[src/rtl/c_element_array.sv]
// ---------------------------------------------------------------------------
// c_element_array
//
// Clocked array of N_CH generalised Muller C-elements with N_IN inputs each.
// Every input position is symmetric, plus-only (counts only towards setting)
// or minus-only (counts only towards resetting). Each channel has a registered
// output, one-cycle rise/fall pulses and a stall watchdog that flags a channel
// that has sat half-way through a transition for too long.
//
// Ports
//   clk      in   1          clock, all state updates on the rising edge
//   rst_n    in   1          synchronous reset, active low
//   in_i     in   N_CH*N_IN  channel c inputs are in_i[c*N_IN +: N_IN]
//   s_o      out  N_CH       registered C-element outputs
//   rise_o   out  N_CH       one-cycle pulse in the first cycle s_o[c] reads 1
//   fall_o   out  N_CH       one-cycle pulse in the first cycle s_o[c] reads 0
//   stall_o  out  N_CH       channel pending for at least STALL_CYC cycles
// ---------------------------------------------------------------------------
module c_element_array #(
  parameter int              N_CH       = 4,
  parameter int              N_IN       = 2,
  parameter logic [N_CH-1:0] INIT       = '0,
  parameter logic [N_IN-1:0] PLUS_MASK  = '0,
  parameter logic [N_IN-1:0] MINUS_MASK = '0,
  parameter int              STALL_CYC  = 16
) (
  input  logic                 clk,
  input  logic                 rst_n,
  input  logic [N_CH*N_IN-1:0] in_i,
  output logic [N_CH-1:0]      s_o,
  output logic [N_CH-1:0]      rise_o,
  output logic [N_CH-1:0]      fall_o,
  output logic [N_CH-1:0]      stall_o
);

  // A watchdog of 0 cycles is disabled, but the counter still needs one bit.
  localparam int              CW       = (STALL_CYC > 0) ? $clog2(STALL_CYC + 1) : 1;
  localparam logic [CW-1:0]   CNT_MAX  = CW'(STALL_CYC);
  localparam logic            STALL_EN = (STALL_CYC != 0);

  // Inputs that take part in the falling condition (everything not plus-only).
  localparam logic [N_IN-1:0] RST_USE  = ~PLUS_MASK;
  // Inputs that take part in the rising condition (everything not minus-only).
  localparam logic [N_IN-1:0] SET_USE  = ~MINUS_MASK;

  // Parameter legality, reported at elaboration time.
  if ((PLUS_MASK & MINUS_MASK) != '0) begin : g_err_overlap
    $error("c_element_array: PLUS_MASK and MINUS_MASK overlap");
  end
  if ((PLUS_MASK | MINUS_MASK) == {N_IN{1'b1}}) begin : g_err_no_sym
    $error("c_element_array: at least one symmetric input is required");
  end
  if (N_IN < 2) begin : g_err_n_in
    $error("c_element_array: N_IN must be at least 2");
  end
  if (N_CH < 1) begin : g_err_n_ch
    $error("c_element_array: N_CH must be at least 1");
  end

  for (genvar c = 0; c < N_CH; c++) begin : g_ch
    logic [N_IN-1:0] v;
    logic            setc;
    logic            rstc;
    logic            pending;
    logic            s_q;
    logic            s_next;
    logic            rise_q;
    logic            rise_next;
    logic            fall_q;
    logic            fall_next;
    logic            stall_q;
    logic            stall_next;
    logic [CW-1:0]   cnt_q;
    logic [CW-1:0]   cnt_next;

    assign v = in_i[c*N_IN +: N_IN];

    // Minus-only positions are forced to 1 for the set test and plus-only
    // positions are masked off for the reset test, so each reduction only
    // sees the inputs that take part in that direction.
    always_comb begin
      setc       = &(v | MINUS_MASK);
      rstc       = ~|(v & RST_USE);
      pending    = 1'b0;
      s_next     = s_q;
      rise_next  = 1'b0;
      fall_next  = 1'b0;
      cnt_next   = '0;
      stall_next = 1'b0;

      // Pending means the inputs have started moving towards the opposite
      // state but have not all arrived yet.
      if (s_q) begin
        pending   = (|(~v & RST_USE)) & ~rstc;
        s_next    = ~rstc;
        fall_next = rstc;
      end else begin
        pending   = (|(v & SET_USE)) & ~setc;
        s_next    = setc;
        rise_next = setc;
      end

      // The stall flag looks at the count before this cycle's increment, so
      // it asserts on the first pending sample after the counter saturated
      // and drops together with the counter once pending clears.
      if (pending) begin
        cnt_next   = (cnt_q == CNT_MAX) ? cnt_q : cnt_q + CW'(1);
        stall_next = STALL_EN & (cnt_q == CNT_MAX);
      end
    end

    always_ff @(posedge clk) begin
      if (!rst_n) begin
        s_q     <= INIT[c];
        rise_q  <= 1'b0;
        fall_q  <= 1'b0;
        stall_q <= 1'b0;
        cnt_q   <= '0;
      end else begin
        s_q     <= s_next;
        rise_q  <= rise_next;
        fall_q  <= fall_next;
        stall_q <= stall_next;
        cnt_q   <= cnt_next;
      end
    end

    assign s_o[c]     = s_q;
    assign rise_o[c]  = rise_q;
    assign fall_o[c]  = fall_q;
    assign stall_o[c] = stall_q;
  end

endmodule

[config.mk]
export PLATFORM = asap7
export DESIGN_NAME = c_element_array
export DESIGN_NICKNAME = d
export VERILOG_FILES = /design/src/rtl/c_element_array.sv
export SDC_FILE = /design/constraint.sdc
export NUM_CORES = 1
export LEC_CHECK = 0
export BUFFER_PORTS_ARGS = -buffer_cell BUFx2_ASAP7_75t_R
export CORE_UTILIZATION = 50
export CORNER = TC
export CTS_CLUSTER_DIAMETER = 30
export DETAILED_ROUTE_END_ITERATION = 16
export PLACE_DENSITY_LB_ADDON = 0.05
export SLEW_MARGIN = 20
export SYNTH_ARGS = -nofsm -noshare
export SYNTH_HDL_FRONTEND = slang
export SYNTH_SLANG_ARGS = --single-unit
[constraint.sdc]
# times in ps, capacitances in fF
create_clock -name clk -period 165 [get_ports clk]
set_input_delay 33 -clock clk [delete_from_list [all_inputs] [get_ports clk]]
set_output_delay 33 -clock clk [all_outputs]
set_load 0.5 [all_outputs]
## Word level (Yosys, flattened, before mapping)

Index checks and enable logic that the tools add are counted.
W data, S select, Z words.

- Logic and storage cells: 81
- Register bits after elaboration: 36
- Input bits: 10
- Output and inout port bits: 16

- Mux-type cells: 8
- Equal/unequal tests: 4
- Add/sub/neg operators: 4
- Reduce and logical (&&, ||, !) cells: 28
- Bitwise gates (word level): 17

Operators by type and width:

| kind | count |
|---|---|
| $reduce_and A2 Y1 | 12 |
| $reduce_or A2 Y1 | 12 |
| $add A5 B1 Y5 const B | 4 |
| $eq A5 B5 Y1 const B | 4 |
| $and A1 B1 Y1 | 8 |
| $mux W1 | 8 |
| $not A2 Y2 | 4 |
| $not A1 Y1 | 5 |
| $logic_not A1 Y1 | 4 |

## Depth between registers and ports, before layout

Gate-level depths: netlist (run 1).

- Word-level depth: 5
- Gate-level depth with buffers: 3
- Depth with buffers taken out: 3

## Least setup slack after synthesis (run 1)

No wires, ideal clock.

- Kind: reg-to-reg
- Start point: register g_ch[0].cnt_q[0]
- End point: register g_ch[0].cnt_q[4]
- Setup time: 14.3 ps
- Setup slack: 3.7 ps
- Required time: 150.7 ps
- Cell stages (with the launch flop): 4
- Path buffers: 0
- Period minus slack after synthesis: 161.3 ps
- Data arrival time: 147.0 ps
- Cell sequence: DFFHQNx1 > OR4x1 > XNOR2x1 > AND2x4

- Word-level cells in the longest chain between the ends: 1
- Elaborated cells on any way between the ends: 2
- Classes of those cells: add/sub: 1; eq/ne: 1

Ends and longest elaborated chain:

| what | RTL line | RTL |
|---|---|---|
| start, declared | 73 | `logic [CW-1:0] cnt_q;` |
| start signal, assigned | 124 | `cnt_q <= cnt_next;` |
| $add A5 B1 Y5 / $eq A5 B5 Y1 (equally long branches) | 107 | `cnt_next = (cnt_q == CNT_MAX) ? cnt_q : cnt_q + CW'(1);` |

Parallel ways exist; a longest one is shown, timed or not.
A chain may end at the register's enable or synchronous reset.

## Worst setup path in the final report (run 1)

- Start point: register g_ch[2].s_q
- End point: output port s_o[2]

RTL lines:

| what | RTL line | RTL |
|---|---|---|
| start, declared | 65 | `logic s_q;` |
| start signal, assigned | 114 | `s_q <= INIT[c];` |
| start signal, assigned | 120 | `s_q <= s_next;` |
| end, declared | 30 | `output logic [N_CH-1:0] s_o,` |

No word-level cell between the ends.

==> results of run 1 <==
-- registers in the layout, indices dropped and copies added, names as in the netlist --
register	flops
g_ch.fall_q	4
g_ch.rise_q	4
g_ch.stall_q	4
g_ch.s_q	4
g_ch.cnt_q	20
-- kinds of logic (layout without fill, tap and decap cells) --
group	Yosys count	count (layout)	synth area share, %
xor gates and xnor gates	12	12	9.38
DFF	36	36	48.2
and+or+nand+nor	52	52	24.1
AOI/OAI and AO/OA	8	8	4.29
adders and majority gates	4	4	2.41
buffers and inverters	46	98	11.6
-- worst paths after layout --
path | endpoint | from
setup / recovery | s_o[2] | g_ch[2].s_q$_SDFF_PN0_
setup reg to reg | g_ch[0].cnt_q[4]$_SDFFE_PN0N_ | g_ch[0].cnt_q[0]$_SDFFE_PN0N_
hold / removal | g_ch[2].rise_q$_SDFF_PP0_ | in_i[5]
hold reg to reg | g_ch[1].stall_q$_SDFF_PN0_ | g_ch[1].cnt_q[4]$_SDFFE_PN0N_
-- report_power, final --
group	switching, mW	leakage [nW]	internal [mW]
Combinational	0.0279	18.8	0.0447
Sequential	0.00703	7.96	0.266
Clock	0.0812	0.716	0.0622
Total	0.116	27.5	0.373
-- area by class of cell --
cell class | instances | area, um^2 | share of cell area [%]
Clock buffer | 7 | 0.642 | 2.31
Inverter | 29 | 1.27 | 4.57
Multi-Input combinational cell | 76 | 8.75 | 31.5
Sequential cell | 36 | 10.5 | 37.9
Tap cell | 48 | 1.40 | 5.05
Timing Repair Buffer | 62 | 5.18 | 18.7
-- routing by layer --
metal  vias to the layer above  GRT usage, %  share of wire, %
M5                           0          2.30               3.2
M4                          17          3.57               9.2
M1                         584             -                 -
M7                           -             0                 0
M6                           0             0                 0
M2                         689          11.9                40
M3                          52          10.5                47
-- through the flow --
stage          TNS [ps]  area [um^2]
6_report          -70.9         27.7
5_1_grt            -217         27.7
4_1_cts           -96.8         26.9
3_5_place_dp     -0.600         24.5
3_3_place_gp     -0.616         24.5
2_1_floorplan         0         21.8
-- placed cells by master, fill, tap and decap left out, types with 8 or more instances in the layout --
cell	synthesis	layout
DFFHQNx1	36	36
INVx1	29	29
AND4x1	8	8
BUFx2	16	23
OR4x1	8	8
BUFx3	1	45
AND2x4	8	8
AND3x1	16	16
-- timing repair --
action / in CTS / in global routing
hold buffers: 1 / 7
setup buffers: 16 / 6
resized for setup: 16 / 0
hold endpoints to repair: 1 / 4
pin swaps: 2 / 3
endpoints found under the setup margin: 20 / 25
==> results.tsv, run 1 <==
stage	metric	value	unit
placed_design	DP HPWL	234	um
sta	worst rel slew slack	84.8	%
logic_synthesis	post-synthesis average cell area	0.138	um^2
finish	Finished Layout Cells	258	
finish	Final Net Count	220	
run_status	run status	finished, violations left	
die	Top Ports	26	
finish	share of layout cells above drive strength 1	44.3	%
placed_design	worst slack, placed	-0.511	ps
placed_design	Cells after DPL	223	
pwr	Cell Pwr Density	17600	nW/um^2
sta	RSZ-0062 raised after global routing	true	
die	Initial Util	51.4	%
logic_synthesis	mapped cell area	21.8	um^2
drt	ANT nets after route	0	
sta	Final WS setup	-16.7	ps
die	Die X-Extent	8.60	um
die	Die Ht	8.60	um
global_routing	GR Overflow Total	0	
drt	M4 routed WL	29	um
setup_path	delay-heaviest family, CP	flip-flops	
sta	Peak Freq	5510	MHz
setup_path	reg2reg setup slack	-3	ps
drt	WL M2	125	um
pwr	peak supply drop	3440	uV
finish	fillers	229	
drt	DR pass1 iterations	2	
global_routing	vias in the first global route	1305	
die	CORE AREA	42.3	um^2
logic_synthesis	top_reg_cell synth	DFFHQNx1	
sta	Slew Viols, Final	0	
finish	ANT cells	0	
logic_synthesis	register area share after synthesis	48.2	%
die	die area	73.9	um^2
setup_path	worst path cell trace	INVx1, BUFx3	
logic_synthesis	Post-Syn Nets	168	
setup_path	Worst Reg-to-Reg Cells	3	
logic_synthesis	Cell variety after synth	17	
die	FP Rows	24	
sta	post-route clock period utilization	110	%
sta	number of hold violations in the final report	0	
drt	DR iter-0 viols	5	
sta	final setup fails	14	
placed_design	Port Buffers	25	
setup_path	CP Data Required Time	132	ps
global_routing	global-route wire length before repair	544	um
drt	DRC viols	0	
logic_synthesis	synth top area cells	DFFHQNx1 48%, AND3x1 6.4%, INVx1 5.8%	
clock_tree	CTS tree	done	
logic_synthesis	Synth area leader	DFFHQNx1	
setup_path	crit end category	primary output	
sta	Min Hold Slack	4.14	ps
sta	Worst-Margin Slew	48.6	ps
global_routing	total global-route track usage	5.74	%
drt	M3 wire len	149	um
logic_synthesis	Yosys reg bits	36	
clock_tree	CTS Buf Count	5	
clock_tree	CTS Sinks	36	
setup_path	Crit path depth	2	
logic_synthesis	Yosys top cell area share	48.2	%
setup_path	Arrival @ worst endpoint	149	ps
logic_synthesis	top-count cell post-synth	DFFHQNx1	
placed_design	Placer Congestion	0.515	
setup_path	Critical Path Start Type	flop	
setup_path	max incr delay on CP	60	ps
sta	clk_skew	4.30	ps
logic_synthesis	ys async rst share	0	%
pwr	Design Power	0.489	mW
setup_path	CP Class	flop to primary output	
clock_tree	Max clock buf depth	2	
clock_tree	H-tree depth	2	
drt	WL final	315	um
sta	final worst path period need	182	ps
setup_path	Critical-path top delay cell	DFFHQNx1	
finish	Layout area overhead	27.4	%
worst_hold_path	Hold Crit Depth	2	
pwr	P_leak	27.5	nW
run_status	violated checks	setup timing	
job	Max-cap violations	0	
logic_synthesis	top cells by count, synth	36 x DFFHQNx1, 29 x INVx1, 16 x AND3x1, 16 x BUFx2	
setup_path	critical path peak fanout	2	
logic_synthesis	Ys Warns	1	
drt	Vias	1342	
drt	Via density	5.20	
logic_synthesis	Cells after Synth	158	
setup_path	CP bufs+invs	2	
clock_tree	CTS clock-pin slew for the worst setup and hold paths	33	ps
global_routing	largest net degree at the start of global routing	11	
finish	Final Core Density	65.5	%
clock_tree	Worst-Skew Late Latency	52	ps
worst_hold_path	Hold Crit Class	input port to flop	
clock_tree	root buffer cell	BUFx2	
drt	WL per Instance	1.22	um
Note: power is estimated with default switching activity, not from simulation.
==> inputs of run 2 (changes only) <==
--- a/config.mk
+++ b/config.mk
@@ -11,6 +11,7 @@
 export CTS_CLUSTER_DIAMETER = 30
 export DETAILED_ROUTE_END_ITERATION = 16
 export PLACE_DENSITY_LB_ADDON = 0.05
+export SETUP_SLACK_MARGIN = 2.0
 export SLEW_MARGIN = 20
 export SYNTH_ARGS = -nofsm -noshare
 export SYNTH_HDL_FRONTEND = slang
==> results.tsv, run 2 (synthesis gave the netlist of run 1 again) <==
stage	metric	value	unit	change
clock_tree	Max clock buf depth	2		unchanged
finish	final instance area	27.7	um^2	unchanged
pwr	peak supply drop	3350	uV	was 3440 uV
finish	commonest non-fill, non-tap cells in the layout	45 x BUFx3, 36 x DFFHQNx1, 29 x INVx1		unchanged
clock_tree	CTS clock-pin slew for the worst setup and hold paths	33	ps	about the same
finish	Layout area overhead	27.4	%	unchanged
drt	WL M2	125	um	unchanged
sta	RSZ-0062 raised after global routing	true		unchanged
global_routing	M4 GRT Util	3.57	%	unchanged
global_routing	largest net degree at the start of global routing	11		unchanged
global_routing	total global-route track usage	5.74	%	about the same
sta	number of hold violations in the final report	0		unchanged
setup_path	Arrival @ worst endpoint	149	ps	about the same
drt	DRC viols	0		unchanged
setup_path	CP Class	flop to primary output		unchanged
sta	clk_skew	4.83	ps	was 4.30 ps
finish	share of layout cells above drive strength 1	44.3	%	unchanged
placed_design	Cells after DPL	223		unchanged
drt	WL per Instance	1.23	um	was 1.22 um
drt	WL final	317	um	was 315 um
die	Top Ports	26		unchanged
drt	DR pass1 iterations	2		unchanged
finish	ANT cells	0		unchanged
clock_tree	root buffer cell	BUFx2		unchanged
clock_tree	Worst-Skew Late Latency	52	ps	about the same
pwr	P_leak	27.5	nW	about the same
setup_path	critical path peak fanout	2		unchanged
sta	Worst-Margin Slew	48.6	ps	about the same
finish	largest register by flop count	g_ch.cnt_q		unchanged
placed_design	Area after DPL	24.5	um^2	unchanged
sta	Peak Freq	5500	MHz	was 5510 MHz
finish	multi-input logic area	8.75	um^2	unchanged
drt	Via density	5.25		was 5.20
finish	Final Net Count	220		unchanged
finish	Final Core Density	65.5	%	unchanged
clock_tree	CTS tree	done		unchanged
global_routing	M3 GRT Util	10.6	%	was 10.5%
placed_design	worst slack, placed	-0.511	ps	unchanged
finish	Finished Layout Cells	258		unchanged
global_routing	GR Overflow Total	0		unchanged
global_routing	global-route wire length before repair	547	um	was 544 um
placed_design	Port Buffers	25		unchanged
sta	post-route clock period utilization	110	%	about the same
sta	final worst path period need	182	ps	about the same
job	Max-cap violations	0		unchanged
drt	DR iter-0 viols	6		was 5
drt	Vias	1355		was 1,342
drt	M4 routed WL	29	um	unchanged
setup_path	CP Data Required Time	132	ps	about the same
placed_design	Placer Congestion	0.515		unchanged
worst_hold_path	Hold Crit Class	input port to flop		unchanged
global_routing	GR M2 Demand/Resource	11.7	%	was 11.9%
die	Die Ht	8.60	um	unchanged
finish	Largest register FFs	20		unchanged
drt	ANT nets after route	0		unchanged
sta	worst rel slew slack	84.8	%	unchanged
die	Initial Util	51.4	%	unchanged
die	FP Rows	24		unchanged
global_routing	GRT busiest layer	M2		unchanged
pwr	Design Power	0.489	mW	about the same
clock_tree	CTS Sinks	36		unchanged
finish	most common cell after layout, fill and taps aside	BUFx3		unchanged
clock_tree	CTS Buf Count	5		unchanged
setup_path	Critical Path Start Type	flop		unchanged
die	Die X-Extent	8.60	um	unchanged
sta	Final WS setup	-16.8	ps	was -16.7 ps
die	die area	73.9	um^2	unchanged
run_status	violated checks	setup timing		unchanged
drt	M3 wire len	152	um	was 149 um
finish	Reg area	10.5	um^2	unchanged
die	CORE AREA	42.3	um^2	unchanged
sta	final setup fails	14		unchanged
setup_path	crit end category	primary output		unchanged
global_routing	vias in the first global route	1316		was 1,305
clock_tree	H-tree depth	2		unchanged
pwr	Cell Pwr Density	17700	nW/um^2	was 17,600 nW/um^2
sta	Slew Viols, Final	0		unchanged
run_status	run status	finished, violations left		unchanged
finish	fillers	230		was 229
placed_design	DP HPWL	234	um	unchanged
## run 2: per-stage QoR
step | TNS, ps | hold WS [ps]
6_report | -72.9 | 4.15
4_1_cts | -96.8 | 0.224
3_3_place_gp | -0.616 | 57.7
5_1_grt | -217 | 0.374
2_1_floorplan | 0 | 35.8
3_5_place_dp | -0.600 | 58.8
## run 2: report_power, final
part           internal [mW]  switching, mW  total (mW)
Combinational         0.0447         0.0279      0.0727
Sequential             0.266        0.00711       0.273
Clock                 0.0622         0.0819       0.144
## run 2: repair_timing
action / 4_1_cts / 5_1_grt
pin swaps: 3 / 6
endpoints found under the hold margin: 1 / 4
hold buffers: 1 / 7
setup buffers: 17 / 5
gates resized for setup: 16 / 0
endpoints found under the setup margin: 20 / 28
## run 2: final cells by class
class,instances,share of cell area (%)
sequential,36,37.9
tap,48,5.05
inverter,29,4.57
multi-input combinational,76,31.5
timing repair buffer,62,18.7
clock buffer,7,2.31
## run 2: routing by layer
metal	up-vias	part of all wire (%)
M5	0	3.2
M1	584	-
M7	-	0
M6	0	0
M2	702	39
M3	52	48
M4	17	9.1
## run 2: final timing paths
path,from,slack [ps],cells past startpoint,end
worst max-delay path,g_ch[2].s_q$_SDFF_PN0_,-17,2,s_o[2]
worst max register to register,g_ch[0].cnt_q[0]$_SDFFE_PN0N_,-2,3,g_ch[0].cnt_q[4]$_SDFFE_PN0N_
worst min-delay path,in_i[5],4,2,g_ch[2].rise_q$_SDFF_PP0_
worst min register to register,g_ch[3].cnt_q[4]$_SDFFE_PN0N_,68,2,g_ch[3].stall_q$_SDFF_PN0_
## run 2: critical path, stage by stage (launching register included)
cell	delay [ps]
DFFHQNx1	60
INVx1	17
BUFx3	19
==> inputs of run 3 (changes only) <==
==> constraint.sdc (replaced) <==
# times in ps, capacitances in fF
create_clock -name clk -period 150 [get_ports clk]
set_input_delay 30 -clock clk [delete_from_list [all_inputs] [get_ports clk]]
set_output_delay 30 -clock clk [all_outputs]
set_load 0.5 [all_outputs]
==> results.tsv, run 3 (synthesis gave the netlist of run 1 again) <==
stage	metric	value	unit	change
run_status	run status	finished, violations left		unchanged
run_status	violated checks	setup timing		unchanged
clock_tree	root buffer cell	BUFx2		unchanged
sta	post-route clock period utilization	121	%	
pwr	Design Power	0.534	mW	was 0.489 mW
placed_design	Area after DPL	25.5	um^2	was 24.5 um^2
pwr	Logic pwr share	15.9	%	was 14.8%
global_routing	M3 GRT Util	10.0	%	was 10.6%
pwr	internal power	0.405	mW	was 0.372 mW
setup_path	delay-heaviest family, CP	flip-flops		unchanged
drt	DR pass1 iterations	2		unchanged
drt	WL per Instance	1.18	um	was 1.23 um
finish	multi-input logic area	8.75	um^2	unchanged
finish	commonest non-fill, non-tap cells in the layout	51 x BUFx3, 36 x DFFHQNx1, 29 x INVx1		was 45 x BUFx3, 36 x DFFHQNx1, 29 x INVx1
setup_path	reg-to-reg endpoint	g_ch[1].cnt_q[0]$_SDFFE_PN0N_		was g_ch[0].cnt_q[4]$_SDFFE_PN0N_
finish	ANT cells	0		unchanged
sta	Worst-Margin Slew	47.4	ps	was 48.6 ps
clock_tree	Worst-Skew Late Latency	51	ps	was 52 ps
worst_hold_path	hold path start	in_i[6]		was in_i[5]
drt	Via density	5.14		was 5.25
die	FP Rows	24		unchanged
finish	Largest register FFs	20		unchanged
setup_path	CP Class	flop to primary output		unchanged
worst_hold_path	Hold Crit Depth	3		was 2
drt	M4 routed WL	23	um	was 29 um
setup_path	reg2reg setup slack	-18	ps	was -2 ps
clock_tree	CTS tree	done		unchanged
finish	Reg area	10.5	um^2	unchanged
die	Top Ports	26		unchanged
pwr	Psw	0.130	mW	was 0.117 mW
setup_path	critical path peak fanout	3		was 2
setup_path	Worst Reg-to-Reg Cells	4		was 3
sta	RSZ-0062 raised after global routing	true		unchanged
setup_path	Critical-path top delay cell	DFFHQNx1		unchanged
pwr	Cell Pwr Density	18800	nW/um^2	was 17,700 nW/um^2
worst_hold_path	Hold Path End	g_ch[3].fall_q$_SDFF_PN0_		was g_ch[2].rise_q$_SDFF_PP0_
setup_path	crit end category	primary output		unchanged
pwr	sw frac	24.2	%	was 23.9%
finish	largest register by flop count	g_ch.cnt_q		unchanged
global_routing	M4 GRT Util	2.91	%	was 3.57%
drt	WL M2	131	um	was 125 um
clock_tree	CTS Buf Count	5		unchanged
clock_tree	Max clock buf depth	2		unchanged
die	Die X-Extent	8.60	um	unchanged
finish	most common cell after layout, fill and taps aside	BUFx3		unchanged
global_routing	GRT busiest layer	M2		unchanged
setup_path	Critical Path Start Type	flop		unchanged
setup_path	Arrival @ worst endpoint	151	ps	was 149 ps
placed_design	Placer Congestion	0.521		was 0.515
placed_design	Port Buffers	25		unchanged
die	Die Ht	8.60	um	unchanged
global_routing	GR Overflow Total	0		unchanged
sta	Slew Viols, Final	0		unchanged
pwr	sequential share of power	56.1	%	was 55.7%
die	Initial Util	51.4	%	unchanged
setup_path	crit path from	g_ch[1].s_q$_SDFF_PN0_		was g_ch[2].s_q$_SDFF_PN0_
drt	WL final	312	um	was 317 um
job	Max-cap violations	0		unchanged
finish	share of layout cells above drive strength 1	45.8	%	was 44.3%
pwr	Clk network pwr share	28.0	%	was 29.4%
sta	number of hold violations in the final report	0		unchanged
finish	final instance area	28.5	um^2	was 27.7 um^2
sta	Peak Freq	5520	MHz	
drt	Vias	1357		was 1,355
finish	Final Net Count	225		was 220
setup_path	FF-to-FF Start	g_ch[1].cnt_q[0]$_SDFFE_PN0N_		was g_ch[0].cnt_q[0]$_SDFFE_PN0N_
sta	final worst path period need	181	ps	
setup_path	max incr delay on CP	63	ps	was 60 ps
global_routing	global-route wire length before repair	538	um	was 547 um
clock_tree	H-tree depth	2		unchanged
placed_design	Cells after DPL	233		was 223
setup_path	Crit path depth	2		unchanged
global_routing	GR M2 Demand/Resource	11.5	%	was 11.7%
global_routing	total global-route track usage	5.64	%	was 5.74%
finish	fillers	235		was 230
setup_path	worst path cell trace	INVx1, BUFx3		unchanged
finish	Finished Layout Cells	264		was 258
die	CORE AREA	42.3	um^2	unchanged
worst_hold_path	Hold Crit Class	input port to flop		unchanged
setup_path	CP Data Required Time	120	ps	was 132 ps
pwr	peak supply drop	3690	uV	was 3350 uV
clock_tree	CTS clock-pin slew for the worst setup and hold paths	33	ps	about the same
clock_tree	CTS Sinks	36		unchanged
die	die area	73.9	um^2	unchanged
pwr	P_leak	29.0	nW	was 27.5 nW
sta	worst rel slew slack	85.2	%	was 84.8%
drt	DRC viols	0		unchanged
sta	Final WS setup	-31.0	ps	was -16.8 ps
finish	Layout area overhead	30.7	%	was 27.4%
setup_path	CP bufs+invs	2		unchanged
drt	ANT nets after route	0		unchanged
global_routing	vias in the first global route	1350		was 1,316
sta	final setup fails	34		was 14
drt	M3 wire len	143	um	was 152 um
global_routing	largest net degree at the start of global routing	11		unchanged
drt	DR iter-0 viols	10		was 6
placed_design	DP HPWL	224	um	was 234 um
sta	clk_skew	4.37	ps	was 4.83 ps
-- run 3: per-layer routing --
metal / part of all wire (%) / vias to the layer above
M1: - / 598
M2: 42 / 697
M3: 46 / 47
M4: 7.4 / 15
M5: 4.5 / 0
M6: 0 / 0
M7: 0 / -
-- run 3: final cells by class --
class | count | share of cell area (%)
Clock buffer | 8 | 2.20
Inverter | 29 | 4.46
Multi-Input combinational cell | 76 | 30.7
Tap cell | 48 | 4.92
Timing Repair Buffer | 67 | 20.8
Sequential cell | 36 | 36.9
-- run 3: how the worst max path moves through the flow --
stage	end	slack, ps
after floorplan	g_ch[0].cnt_q[4]$_SDFFE_PN0N_	-11
after global placement	g_ch[0].cnt_q[4]$_SDFFE_PN0N_	-14
after detailed placement	g_ch[0].cnt_q[4]$_SDFFE_PN0N_	-19
after CTS	s_o[0]	-33
after global routing	s_o[1]	-41
final	s_o[1]	-31
-- run 3: tightest hold or removal path: cells and delay by family --
family	cells	cell delay (ps)
buf+inv	2	26
simple gates	1	18
-- run 3: power groups by stage --
stage | Clock (mW) | Sequential [mW] | Combinational [mW]
2_1_floorplan | 0 | 0.313 | 0.0427
3_5_place_dp | 0 | 0.314 | 0.0662
3_3_place_gp | 0 | 0.313 | 0.0657
6_report | 0.150 | 0.300 | 0.0851
5_1_grt | 0.162 | 0.300 | 0.0887
4_1_cts | 0.151 | 0.300 | 0.0808
-- run 3: repair_timing --
action	CTS	global route
gates resized for setup	16	3
cloned	0	0
pin swaps	16	11
hold endpoints to repair	1	1
setup buffers	15	5
endpoints found under the setup margin	34	38
hold buffers	2	1
-- run 3: metrics by stage --
step	setup TNS, ps	hold slack [ps]	util, %	setup WS (ps)
2_1_floorplan	-77.7	32.8	-	-10.9
3_3_place_gp	-93.4	58.0	60.1	-14.2
3_5_place_dp	-122	58.8	60.1	-18.6
4_1_cts	-462	2.22	65.6	-33.2
5_1_grt	-643	0.105	67.2	-40.6
6_report	-449	3.05	67.2	-31.0
